[config.mk]
export PLATFORM = asap7
export DESIGN_NAME = pid_scheduler_flat
export DESIGN_NICKNAME = d
export VERILOG_FILES = /design/src/rtl/pid_scheduler_if.sv /design/src/rtl/pid_scheduler.sv /design/src/flat_wrapper.sv
export SDC_FILE = /design/constraint.sdc
export NUM_CORES = 1
export LEC_CHECK = 0
export BUFFER_PORTS_ARGS = -buffer_cell BUFx2_ASAP7_75t_R
export CAP_MARGIN = 20
export CORE_MARGIN = 0.75
export CORE_UTILIZATION = 30
export CORNER = TC
export CTS_CLUSTER_SIZE = 30
export DETAILED_ROUTE_END_ITERATION = 8
export PLACE_DENSITY = 0.58
export SETUP_SLACK_MARGIN = 30.0
export SLEW_MARGIN = 40
export SYNTH_ARGS = -nofsm -noshare
export SYNTH_HDL_FRONTEND = slang
export SYNTH_SLANG_ARGS = --single-unit
export TNS_END_PERCENT = 50
[constraint.sdc]
# times in ps, capacitances in fF
create_clock -name clock -period 420 [get_ports clock]
set_input_delay 126 -clock clock [delete_from_list [all_inputs] [get_ports clock]]
set_output_delay 126 -clock clock [all_outputs]
set_load 2 [all_outputs]
[src/rtl/pid_scheduler_if.sv]
// Request/response and core handshake bundle for pid_scheduler.
// Operand and result fields are two's complement values carried as raw bits.
interface pid_scheduler_if #(
    parameter int N_CH    = 4,
    parameter int D_WIDTH = 32,
    parameter int CH_W    = $clog2(N_CH)
);
    // channel side
    logic [N_CH-1:0]         req;
    logic [N_CH*D_WIDTH-1:0] req_target;
    logic [N_CH*D_WIDTH-1:0] req_meas;
    logic [N_CH-1:0]         ack;
    logic [D_WIDTH-1:0]      result;
    logic [CH_W-1:0]         result_ch;
    logic                    result_err;
    // shared core side
    logic                    core_start;
    logic [CH_W-1:0]         core_ch;
    logic [D_WIDTH-1:0]      core_target;
    logic [D_WIDTH-1:0]      core_meas;
    logic                    core_done;
    logic [D_WIDTH-1:0]      core_out;

    modport master (
        input  req, req_target, req_meas, core_done, core_out,
        output ack, result, result_ch, result_err,
        output core_start, core_ch, core_target, core_meas
    );

    modport slave (
        output req, req_target, req_meas, core_done, core_out,
        input  ack, result, result_ch, result_err,
        input  core_start, core_ch, core_target, core_meas
    );
endinterface

[src/rtl/pid_scheduler.sv]
// Round-robin sequencer sharing one PID compute core among N_CH channels.
//
//   state   | meaning
//   --------+--------------------------------------------------------------
//   S_IDLE  | no job; grant next requester (round-robin) when enabled
//   S_ISSUE | operands latched, core_start pulsed, timer cleared
//   S_WAIT  | waiting for core_done or for the timeout to expire
//   S_RESP  | one-cycle ack to the granted channel, last_grant updated
module pid_scheduler #(
    parameter int N_CH    = 4,
    parameter int D_WIDTH = 32,
    parameter int CH_W    = $clog2(N_CH),
    parameter int TIMEOUT = 64
) (
    input  logic            clock,
    input  logic            reset,
    input  logic            enable,
    output logic            busy,
    pid_scheduler_if.master bus
);
    localparam int              TW      = $clog2(TIMEOUT);
    localparam logic [TW-1:0]   T_LAST  = TW'(TIMEOUT - 1);
    localparam logic [N_CH-1:0] ACK_ONE = N_CH'(1);

    typedef enum logic [1:0] {
        S_IDLE  = 2'd0,
        S_ISSUE = 2'd1,
        S_WAIT  = 2'd2,
        S_RESP  = 2'd3
    } state_t;

    state_t             r_state;
    logic [CH_W-1:0]    r_last_grant;
    logic [TW-1:0]      r_timer;
    logic [N_CH-1:0]    r_ack;
    logic [D_WIDTH-1:0] r_result;
    logic [CH_W-1:0]    r_result_ch;
    logic               r_result_err;
    logic               r_core_start;
    logic [CH_W-1:0]    r_core_ch;
    logic [D_WIDTH-1:0] r_core_target;
    logic [D_WIDTH-1:0] r_core_meas;
    logic               r_busy;

    logic [D_WIDTH-1:0] w_tgt  [N_CH];
    logic [D_WIDTH-1:0] w_meas [N_CH];
    logic [CH_W-1:0]    w_pick_ch;
    logic               w_pick_ok;

    for (genvar g = 0; g < N_CH; g++) begin : g_slice
        assign w_tgt[g]  = bus.req_target[g*D_WIDTH +: D_WIDTH];
        assign w_meas[g] = bus.req_meas[g*D_WIDTH +: D_WIDTH];
    end

    // Round-robin pick: scan from last_grant+1 with wrap. Scanning offsets
    // from far to near lets the nearest requester overwrite the others.
    always_comb begin
        w_pick_ok = 1'b0;
        w_pick_ch = '0;
        for (int k = N_CH; k >= 1; k--) begin
            int idx;
            idx = int'(r_last_grant) + k;
            if (idx >= N_CH) idx = idx - N_CH;
            if (bus.req[CH_W'(idx)]) begin
                w_pick_ok = 1'b1;
                w_pick_ch = CH_W'(idx);
            end
        end
    end

    // Sequencer FSM; every output is registered here.
    always_ff @(posedge clock or negedge reset) begin
        if (!reset) begin
            r_state       <= S_IDLE;
            r_last_grant  <= CH_W'(N_CH - 1);
            r_timer       <= '0;
            r_ack         <= '0;
            r_result      <= '0;
            r_result_ch   <= '0;
            r_result_err  <= 1'b0;
            r_core_start  <= 1'b0;
            r_core_ch     <= '0;
            r_core_target <= '0;
            r_core_meas   <= '0;
            r_busy        <= 1'b0;
        end else begin
            r_core_start <= 1'b0;
            r_ack        <= '0;
            case (r_state)
                S_IDLE: begin
                    if (enable && w_pick_ok) begin
                        r_core_ch     <= w_pick_ch;
                        r_core_target <= w_tgt[w_pick_ch];
                        r_core_meas   <= w_meas[w_pick_ch];
                        r_core_start  <= 1'b1;
                        r_busy        <= 1'b1;
                        r_state       <= S_ISSUE;
                    end
                end
                S_ISSUE: begin
                    r_timer <= '0;
                    r_state <= S_WAIT;
                end
                S_WAIT: begin
                    // done has priority over a timeout in the same cycle
                    if (bus.core_done) begin
                        r_result     <= bus.core_out;
                        r_result_err <= 1'b0;
                        r_result_ch  <= r_core_ch;
                        r_ack        <= ACK_ONE << r_core_ch;
                        r_state      <= S_RESP;
                    end else if (r_timer == T_LAST) begin
                        r_result     <= '0;
                        r_result_err <= 1'b1;
                        r_result_ch  <= r_core_ch;
                        r_ack        <= ACK_ONE << r_core_ch;
                        r_state      <= S_RESP;
                    end else begin
                        r_timer <= r_timer + 1'b1;
                    end
                end
                S_RESP: begin
                    r_last_grant <= r_core_ch;
                    r_busy       <= 1'b0;
                    r_state      <= S_IDLE;
                end
                default: r_state <= S_IDLE;
            endcase
        end
    end

    assign busy            = r_busy;
    assign bus.ack         = r_ack;
    assign bus.result      = r_result;
    assign bus.result_ch   = r_result_ch;
    assign bus.result_err  = r_result_err;
    assign bus.core_start  = r_core_start;
    assign bus.core_ch     = r_core_ch;
    assign bus.core_target = r_core_target;
    assign bus.core_meas   = r_core_meas;
endmodule

[src/flat_wrapper.sv]
// flat-port wrapper written by rule: the top's interface ports become plain ports
module pid_scheduler_flat 
#(
    parameter int N_CH    = 4,
    parameter int D_WIDTH = 32,
    parameter int CH_W    = $clog2(N_CH),
    parameter int TIMEOUT = 64
)
  (clock, reset, enable, busy, bus_req, bus_req_target, bus_req_meas, bus_core_done, bus_core_out, bus_ack, bus_result, bus_result_ch, bus_result_err, bus_core_start, bus_core_ch, bus_core_target, bus_core_meas);
  pid_scheduler_if #(.N_CH(N_CH), .D_WIDTH(D_WIDTH), .CH_W(CH_W)) bus_i ();
  input  logic clock;
  input  logic reset;
  input  logic enable;
  output logic busy;
  input wire logic [$bits(bus_i.req)-1:0] bus_req;
  input wire logic [$bits(bus_i.req_target)-1:0] bus_req_target;
  input wire logic [$bits(bus_i.req_meas)-1:0] bus_req_meas;
  input wire logic [$bits(bus_i.core_done)-1:0] bus_core_done;
  input wire logic [$bits(bus_i.core_out)-1:0] bus_core_out;
  output wire logic [$bits(bus_i.ack)-1:0] bus_ack;
  output wire logic [$bits(bus_i.result)-1:0] bus_result;
  output wire logic [$bits(bus_i.result_ch)-1:0] bus_result_ch;
  output wire logic [$bits(bus_i.result_err)-1:0] bus_result_err;
  output wire logic [$bits(bus_i.core_start)-1:0] bus_core_start;
  output wire logic [$bits(bus_i.core_ch)-1:0] bus_core_ch;
  output wire logic [$bits(bus_i.core_target)-1:0] bus_core_target;
  output wire logic [$bits(bus_i.core_meas)-1:0] bus_core_meas;
  assign bus_i.req = bus_req;
  assign bus_i.req_target = bus_req_target;
  assign bus_i.req_meas = bus_req_meas;
  assign bus_i.core_done = bus_core_done;
  assign bus_i.core_out = bus_core_out;
  assign bus_ack = bus_i.ack;
  assign bus_result = bus_i.result;
  assign bus_result_ch = bus_i.result_ch;
  assign bus_result_err = bus_i.result_err;
  assign bus_core_start = bus_i.core_start;
  assign bus_core_ch = bus_i.core_ch;
  assign bus_core_target = bus_i.core_target;
  assign bus_core_meas = bus_i.core_meas;
  pid_scheduler #(.N_CH(N_CH), .D_WIDTH(D_WIDTH), .CH_W(CH_W), .TIMEOUT(TIMEOUT)) u_core (.clock(clock), .reset(reset), .enable(enable), .busy(busy), .bus(bus_i));
endmodule
==> flow_summary.rst, run 1 <==
.. list-table::
   :header-rows: 1

   * - Metric
     - Value
   * - Unrepaired setup endpoints after global routing
     - no
   * - Cell at the root of the clock tree
     - BUFx4
   * - Fmax
     - roughly 2500 MHz
   * - Category of the worst setup path capture point
     - register
   * - Area of the core region
     - 404.6 um2
   * - Power density of the placed cells
     - roughly 13,000 nW/um2
   * - Worst-case reg-to-reg path depth
     - 7
   * - Summed instance area of the synthesized netlist
     - ~120 um2
   * - Beginning of the worst register-to-register path
     - u_core.r_last_grant[1]$_DFFE_PN1P_
   * - Top cell by count, worst path
     - BUFx10
   * - Avg Synthesized Cell Area
     - between 0.1 and 0.15 um2
   * - GRT Total Usage
     - 0.1020
   * - DPL Wire Length
     - approximately 2900 um
   * - Synthesized netlist cell count
     - approximately 900
   * - Final weighted congestion of routability-driven global placement
     - about 0.56
   * - Clk sink count
     - between 100 and 150
   * - Capture instance of the worst register-to-register path
     - u_core.bus.core_target[1]$_DFFE_PN0P_
   * - Vias in the first global route
     - roughly 11k
   * - Maximum clock insertion buffer count
     - 2
   * - Class of the most critical setup path
     - reg2reg
   * - Kind of start point of the critical path
     - register
   * - Post-synth top flop
     - DFFASRHQNx1
   * - Required time at the worst-slack endpoint
     - approximately 500 ps
   * - Hold Worst Slack
     - between 30 and 40 ps
   * - Total leakage power
     - roughly 120 nW
   * - Number of violations of the max-capacitance limit
     - 0
   * - Count of non-filler cells in the finished layout
     - roughly 1.5k
   * - Register-to-Register Setup Slack
     - 22 ps
   * - Final clock period utilization by the worst path
     - 0.9477
   * - Net count, final
     - 1,660
   * - Final worst setup slack
     - approximately 22 ps
   * - Number of filler cells placed in the layout
     - approximately 2.1k
   * - Largest net degree at the start of global routing
     - 100
   * - Synth area leader
     - DFFASRHQNx1
   * - Proportion of netlist area held by the largest area contributor
     - 0.3590
   * - Chip Height
     - approximately 22 um
   * - Stage delay of the slowest cell on the critical path
     - about 65 ps
   * - Violation count after the first detailed-routing iteration
     - around 410
   * - Outcome
     - finished, final reports clean
   * - Num ports
     - 403
   * - Register area share after synthesis
     - 0.3590
   * - Cell Chain, Critical Path
     - BUFx10 -> AOI221x1 -> BUFx10 -> BUFx24 -> OA211x2 -> OA21x2 -> AO221x1
   * - Placement Setup Slack
     - around 24 ps
   * - Number of H-tree branching levels
     - 4
   * - Detail-routed net length per standard cell
     - about 2.7 um
   * - Max FO, Critical Path
     - 76
   * - Total power
     - 2.226 mW
   * - Relative area change from synthesis to final layout
     - 34.10%
   * - Final antenna diode count
     - 0
   * - Area of combinational cells with multiple inputs
     - 66.28 um2
   * - Per-cell via count in the routed design
     - about 7.6
   * - Wire length of the first global-routing pass
     - 6114 um
   * - Unique cell type count in the Yosys netlist
     - 28
   * - Number of antenna-violating nets in the routed design
     - 0
   * - Data arrival time of the critical path
     - 475 ps
   * - Initial core utilization
     - 0.3053
   * - Setup-violating endpoint count in the final report
     - 0
   * - Register bit count reported by yosys
     - around 120
   * - Total negative setup slack
     - 0 ps
   * - TritonCTS clock tree
     - built
   * - Setup skew after layout
     - between 5 and 6 ps
   * - First-pass DRT Iterations
     - 4
   * - Final global-route overflow total
     - 0
   * - Port buffer count
     - around 400
   * - Share of layout cells above drive strength 1
     - 0.5207
   * - Async set or reset register ratio after synthesis
     - 1.000
   * - Die outline area
     - ~470 um2
   * - Clock slew at the register clock pins of the worst setup and hold paths
     - around 16 ps
   * - Main area contributors after synthesis
     - DFFASRHQNx1, OA211x2, AO221x1
   * - HP Class
     - in2async
   * - Clock period minus final worst setup slack
     - ~400 ps
   * - Vias post-DR
     - roughly 12k
   * - Post-route DRC violation count
     - 0
   * - Sequential cell area
     - approximately 44 um2
   * - Slew at the pin closest to its max-slew limit
     - between 150 and 200 ps
   * - Ys Warns
     - 1
   * - Worst ir drop on vdd
     - between 4 and 5 mV
   * - Relative max-transition margin
     - 0.4276
   * - Highest-delay cell along the critical path
     - OA211x2
   * - Row cnt
     - 74
   * - Source-to-sink clock delay at the later pin of the worst-skew pair
     - ~86 ps
   * - Die X
     - roughly 22 um
   * - Final Slew Violations
     - 0
   * - TritonCTS buffer count
     - 17
   * - DRT Wirelength
     - ~4100 um
   * - Placed Cells incl. Taps
     - roughly 1.5k
   * - Number of hold violations in the final report
     - 0
## layout make-up
cell class / count / share of cell area
Clock buffer: 19 / 0.02200
Tap cell: 148 / 0.02605
Tie cell: 117 / 0.03089
Timing Repair Buffer: 436 / 0.2083
Clock inverter: 13 / 0.01355
Multi-Input combinational cell: 557 / 0.4001
Inverter: 118 / 0.03133
Sequential cell: 117 / 0.2677
## what timing repair did
item,in CTS,in global routing
resized for setup,0,6
hold buffers,0,0
setup buffers,0,3
endpoints found under the setup margin,0,40
endpoints found under the hold margin,0,0
## report_power, final
group	internal (mW)	leakage, nW	switching [mW]	total, mW
logic	0.585	91.1	0.664	1.25
clock network	0.199	7.17	0.171	0.370
registers	0.529	20.1	0.0779	0.607
## metrics by stage
stage / instance area (um2) / util
final: 165.7 / 0.4094
after global routing: 165.7 / 0.4094
after CTS: 163.8 / 0.4049
after detailed placement: 157.9 / 0.3903
after global placement: 157.9 / 0.3903
after floorplan: 128.6 / -
## cells in the mapped netlist (8+ instances only)
master and number:
AOI211x1 29, OA21x2 43, AO221x1 70, AND3x1 43, AOI221x1 31, AND2x2 70
DFFASRHQNx1 117, AO22x1 34, AO21x1 41, OA211x2 129, NAND2x1 8, INVx1 117
AOI21x1 35, BUFx2 92
## critical path, delay by kind of cell (launching register included)
| kind | cells | cell delay, ps |
|---|---|---|
| AOI/OAI and AO/OA | 4 | 151 |
| buffers and inverters | 3 | 110 |
| DFF | 1 | 64 |
## placed cells by master (no fill, tap or decap), types with 6 or more instances in the layout
cell type    instances
BUFx3               19
AO21x1              41
AND3x1              43
NOR2x1               6
BUFx2              402
TIEHIx1            117
OA21x2              43
INVx1              117
BUFx6f               9
AOI221x1            31
OA211x2            129
AO22x1              34
AOI21x1             35
AO221x1             70
NAND2x1              8
AND2x2              70
AOI211x1            29
BUFx10              19
DFFASRHQNx1        117
## state kept, by name, summed over array words and instances (netlist names), 4 cells and up
name                    flops
u_core.bus.ack              4
u_core.bus.core_meas       32
u_core.bus.core_target     32
u_core.bus.result          32
u_core.r_timer              6
## metal layers
metal,wire length [um],vias up,GRT usage
M2,1579,6317,0.2334
M4,429,273,0.03882
M1,-,4160,-
M5,262,2,0.04172
M7,0,-,0
M3,1845,852,0.1892
M6,0,0,0
## cells by family after synthesis
group | count (synthesis) | synth area share
flip-flops | 117 | 0.3590
other | 1 | 0.0003541
AO/OA/AOI/OAI | 417 | 0.4351
XOR/XNOR | 1 | 0.001298
AND/OR/NAND/NOR | 139 | 0.1001
buffers and inverters | 219 | 0.1041
## worst max path at each step
| stage | startpoint | end | slack (ps) | cells after the start |
|---|---|---|---|---|
| floorplan | bus_req[1] | u_core.bus.core_meas[16]$_DFFE_PN0P_ | 55 | 10 |
| global route | u_core.r_last_grant[1]$_DFFE_PN1P_ | u_core.bus.core_target[1]$_DFFE_PN0P_ | 30 | 7 |
| detailed placement | bus_req[2] | u_core.bus.core_meas[19]$_DFFE_PN0P_ | 24 | 7 |
| finish | u_core.r_last_grant[1]$_DFFE_PN1P_ | u_core.bus.core_target[1]$_DFFE_PN0P_ | 22 | 7 |
| global placement | bus_req[2] | u_core.bus.core_meas[23]$_DFFE_PN0P_ | 30 | 7 |
| CTS | u_core.r_last_grant[1]$_DFFE_PN1P_ | u_core.bus.core_target[25]$_DFFE_PN0P_ | 45 | 6 |
Power figures use the tool's default switching activity.
==> inputs of run 2 (changes only) <==
--- a/config.mk
+++ b/config.mk
@@ -7,9 +7,10 @@
 export LEC_CHECK = 0
 export BUFFER_PORTS_ARGS = -buffer_cell BUFx2_ASAP7_75t_R
 export CAP_MARGIN = 20
-export CORE_MARGIN = 0.75
+export CORE_MARGIN = 1
 export CORE_UTILIZATION = 30
 export CORNER = TC
+export CTS_BUF_LIST = BUFx8_ASAP7_75t_R BUFx16f_ASAP7_75t_R
 export CTS_CLUSTER_SIZE = 30
 export DETAILED_ROUTE_END_ITERATION = 8
 export PLACE_DENSITY = 0.58
==> run 2 against run 1 <==
Compared with the run above:
- routed wire length is 1.5% higher
- critical path depth is 1 lower
- combinational power hardly changed
- count of clock-buffer cells in the layout stayed put
- worst setup slack better by 23 ps
- first-iteration DRC count is 6.4% higher
- critical path type unchanged
- largest cell class unchanged
==> flow_summary.rst, run 2 (synthesized netlist as in run 1, its figures left out) <==
.. list-table::
   :header-rows: 1

   * - Metric
     - Value
   * - Required time at the worst-slack endpoint
     - 472 ps (-25 ps)
   * - Setup-violating endpoint count in the final report
     - 0 (unchanged)
   * - Max FO, Critical Path
     - 72 (-5.3%)
   * - Largest net degree at the start of global routing
     - 98 (-2.0%)
   * - Relative area change from synthesis to final layout
     - 34.47%
   * - Die outline area
     - 496.9 um2 (+4.6%)
   * - Unrepaired setup endpoints after global routing
     - no
   * - HP Class
     - reg2reg
   * - Number of violations of the max-capacitance limit
     - 0 (unchanged)
   * - Fmax
     - 2670 MHz (+6.3%)
   * - Post-route DRC violation count
     - 0 (unchanged)
   * - Commonest non-fill, non-tap cell in the layout
     - BUFx2
   * - Final weighted congestion of routability-driven global placement
     - 0.5621 (+0.95%)
   * - Count of buffers added by post-CTS timing repair for setup
     - 0 (unchanged)
   * - TritonCTS clock tree
     - built
   * - GRT Total Usage
     - 0.1004 (-0.001572)
   * - Power density of the placed cells
     - 14,080 nW/um2 (+4.8%)
   * - Highest-delay cell along the critical path
     - DFFASRHQNx1
   * - Number of filler cells placed in the layout
     - 2,116 (+0.38%)
   * - Per-cell via count in the routed design
     - 7.571 (-0.50%)
   * - Number of buffer and inverter stages on the critical path
     - 2 (-1)
   * - Slew at the pin closest to its max-slew limit
     - 189.8 ps (+6.614 ps)
   * - Final antenna diode count
     - 0 (unchanged)
   * - Count of non-filler cells in the finished layout
     - 1,522 (-0.20%)
   * - Initial core utilization
     - 0.3053 (unchanged)
   * - Placed Cells incl. Taps
     - 1,486 (unchanged)
   * - Outcome
     - finished, final reports clean
   * - Clock slew at the register clock pins of the worst setup and hold paths
     - 12 ps (-4 ps)
   * - Wire length of the first global-routing pass
     - 6250 um (+2.2%)
   * - Vias in the first global route
     - 10.61k (-1.5%)
   * - Final Slew Violations
     - 0 (unchanged)
   * - Share of layout cells above drive strength 1
     - 0.5189 (-0.001774)
   * - Hold Worst Slack
     - 56.53 ps (+19.96 ps)
   * - Net count, final
     - 1,657 (-0.18%)
   * - Count of hold buffers inserted by post-cts repair
     - 0 (unchanged)
   * - Port buffer count
     - 402 (unchanged)
   * - Kind of start point of the critical path
     - register
   * - Total leakage power
     - 120.3 nW (+1.6%)
   * - Setup skew after layout
     - 8.440 ps (+3.277 ps)
   * - Area of the core region
     - 404.6 um2 (unchanged)
   * - Worst ir drop on vdd
     - 3.463 mV (-16%)
   * - TritonCTS buffer count
     - 17 (unchanged)
   * - Number of hold violations in the final report
     - 0 (unchanged)
   * - Total power
     - 2.339 mW (+5.1%)
   * - Largest delay contributor family on the critical path
     - compound AO/OA/AOI/OAI gates
   * - Die X
     - 22.29 um (+2.3%)
   * - Top cell by count, worst path
     - AOI221x1
   * - Total negative setup slack
     - 0 ps (unchanged)
   * - Clk sink count
     - 117 (unchanged)
   * - Final worst setup slack
     - 45.43 ps (+23.47 ps)
   * - Cell at the root of the clock tree
     - BUFx8
   * - Number of gates resized after cts
     - 0 (unchanged)
   * - Number of antenna-violating nets in the routed design
     - 0 (unchanged)
   * - Relative max-transition margin
     - 0.4069 (-0.02067)
   * - DPL Wire Length
     - 2977 um (+2.7%)
   * - Data arrival time of the critical path
     - 427 ps (-49 ps)
   * - Placement Setup Slack
     - 36.77 ps (+12.83 ps)
   * - Sequential cell area
     - 44.35 um2 (unchanged)
   * - Final clock period utilization by the worst path
     - 0.8918 (-0.05588)
   * - Num ports
     - 403 (unchanged)
   * - Maximum clock insertion buffer count
     - 2 (unchanged)
   * - Cell Chain, Critical Path
     - AOI221x1 -> BUFx10 -> BUFx24 -> OA211x2 -> AOI211x1 -> AOI221x1
   * - Row cnt
     - 74 (unchanged)
   * - DRT Wirelength
     - 4177 um (+1.5%)
   * - Area of combinational cells with multiple inputs
     - 66.28 um2 (unchanged)
   * - Vias post-DR
     - 11.52k (-0.70%)
   * - Source-to-sink clock delay at the later pin of the worst-skew pair
     - 81 ps (-4 ps)
   * - Violation count after the first detailed-routing iteration
     - 433 (+6.4%)
   * - Class of the most critical setup path
     - reg2reg
   * - Stage delay of the slowest cell on the critical path
     - 87 ps (+22 ps)
   * - Number of H-tree branching levels
     - 4 (unchanged)
   * - Final global-route overflow total
     - 0 (unchanged)
   * - First-pass DRT Iterations
     - 6 (+2)
   * - Commonest non-fill, non-tap cells in the layout
     - BUFx2, OA211x2, INVx1, DFFASRHQNx1, TIEHIx1
   * - Detail-routed net length per standard cell
     - 2.744 um (+1.7%)
   * - Clock period minus final worst setup slack
     - 374.6 ps (-23.47 ps)
   * - Category of the worst setup path capture point
     - register
   * - Chip Height
     - 22.29 um (+2.3%)
==> run 2: power breakdown <==
part / switching, mW / internal (mW) / leakage [nW]
clock network: 0.184 / 0.301 / 10.4
logic: 0.664 / 0.582 / 89.9
registers: 0.0792 / 0.530 / 20.1
==> run 2: through the flow <==
step / cell area, um2 / utilization
2_1_floorplan: 128.6 / -
3_3_place_gp: 157.8 / 0.3899
3_5_place_dp: 158.0 / 0.3905
4_1_cts: 165.1 / 0.4080
5_1_grt: 166.1 / 0.4106
6_report: 166.1 / 0.4106
==> run 2: final cells by class <==
| class | instances | share of cell area |
|---|---|---|
| sequential | 117 | 0.2670 |
| clock buffer | 19 | 0.03405 |
| tap | 148 | 0.02598 |
| tie | 117 | 0.03081 |
| inverter | 118 | 0.03124 |
| clock inverter | 13 | 0.008601 |
| multi-input combinational | 557 | 0.3990 |
| timing repair buffer | 433 | 0.2034 |
==> run 2: worst reg2reg max path: stages (launching register included) <==
cell         delay, ps
DFFASRHQNx1         87
AOI221x1            46
BUFx10              39
BUFx24              43
OA211x2             99
AOI211x1            12
AOI221x1            23
==> run 2: layer usage <==
metal | global-route usage | up-vias | routed length [um] | part of all wire
M1 | - | 4154 | - | -
M2 | 0.2251 | 6262 | 1592 | 0.38
M3 | 0.1779 | 855 | 1798 | 0.43
M4 | 0.04710 | 252 | 491 | 0.12
M5 | 0.04736 | 0 | 295 | 0.071
M6 | 0 | 0 | 0 | 0
M7 | 0 | - | 0 | 0
==> run 2: final timing paths <==
path | from | end | slack (ps) | cells after the start
max | u_core.r_last_grant[0]$_DFFE_PN1P_ | u_core.bus.core_target[18]$_DFFE_PN0P_ | 45 | 6
max in group asynchronous | reset | u_core.bus.core_meas[28]$_DFFE_PN0P_ | 226 | 2
min | u_core.r_timer[5]$_DFFE_PN0P_ | u_core.r_timer[5]$_DFFE_PN0P_ | 57 | 1
min reg2reg | u_core.r_timer[5]$_DFFE_PN0P_ | u_core.r_timer[5]$_DFFE_PN0P_ | 57 | 1
max reg2reg | u_core.r_last_grant[0]$_DFFE_PN1P_ | u_core.bus.core_target[18]$_DFFE_PN0P_ | 45 | 6
min in group asynchronous | reset | u_core.bus.core_meas[12]$_DFFE_PN0P_ | 60 | 1
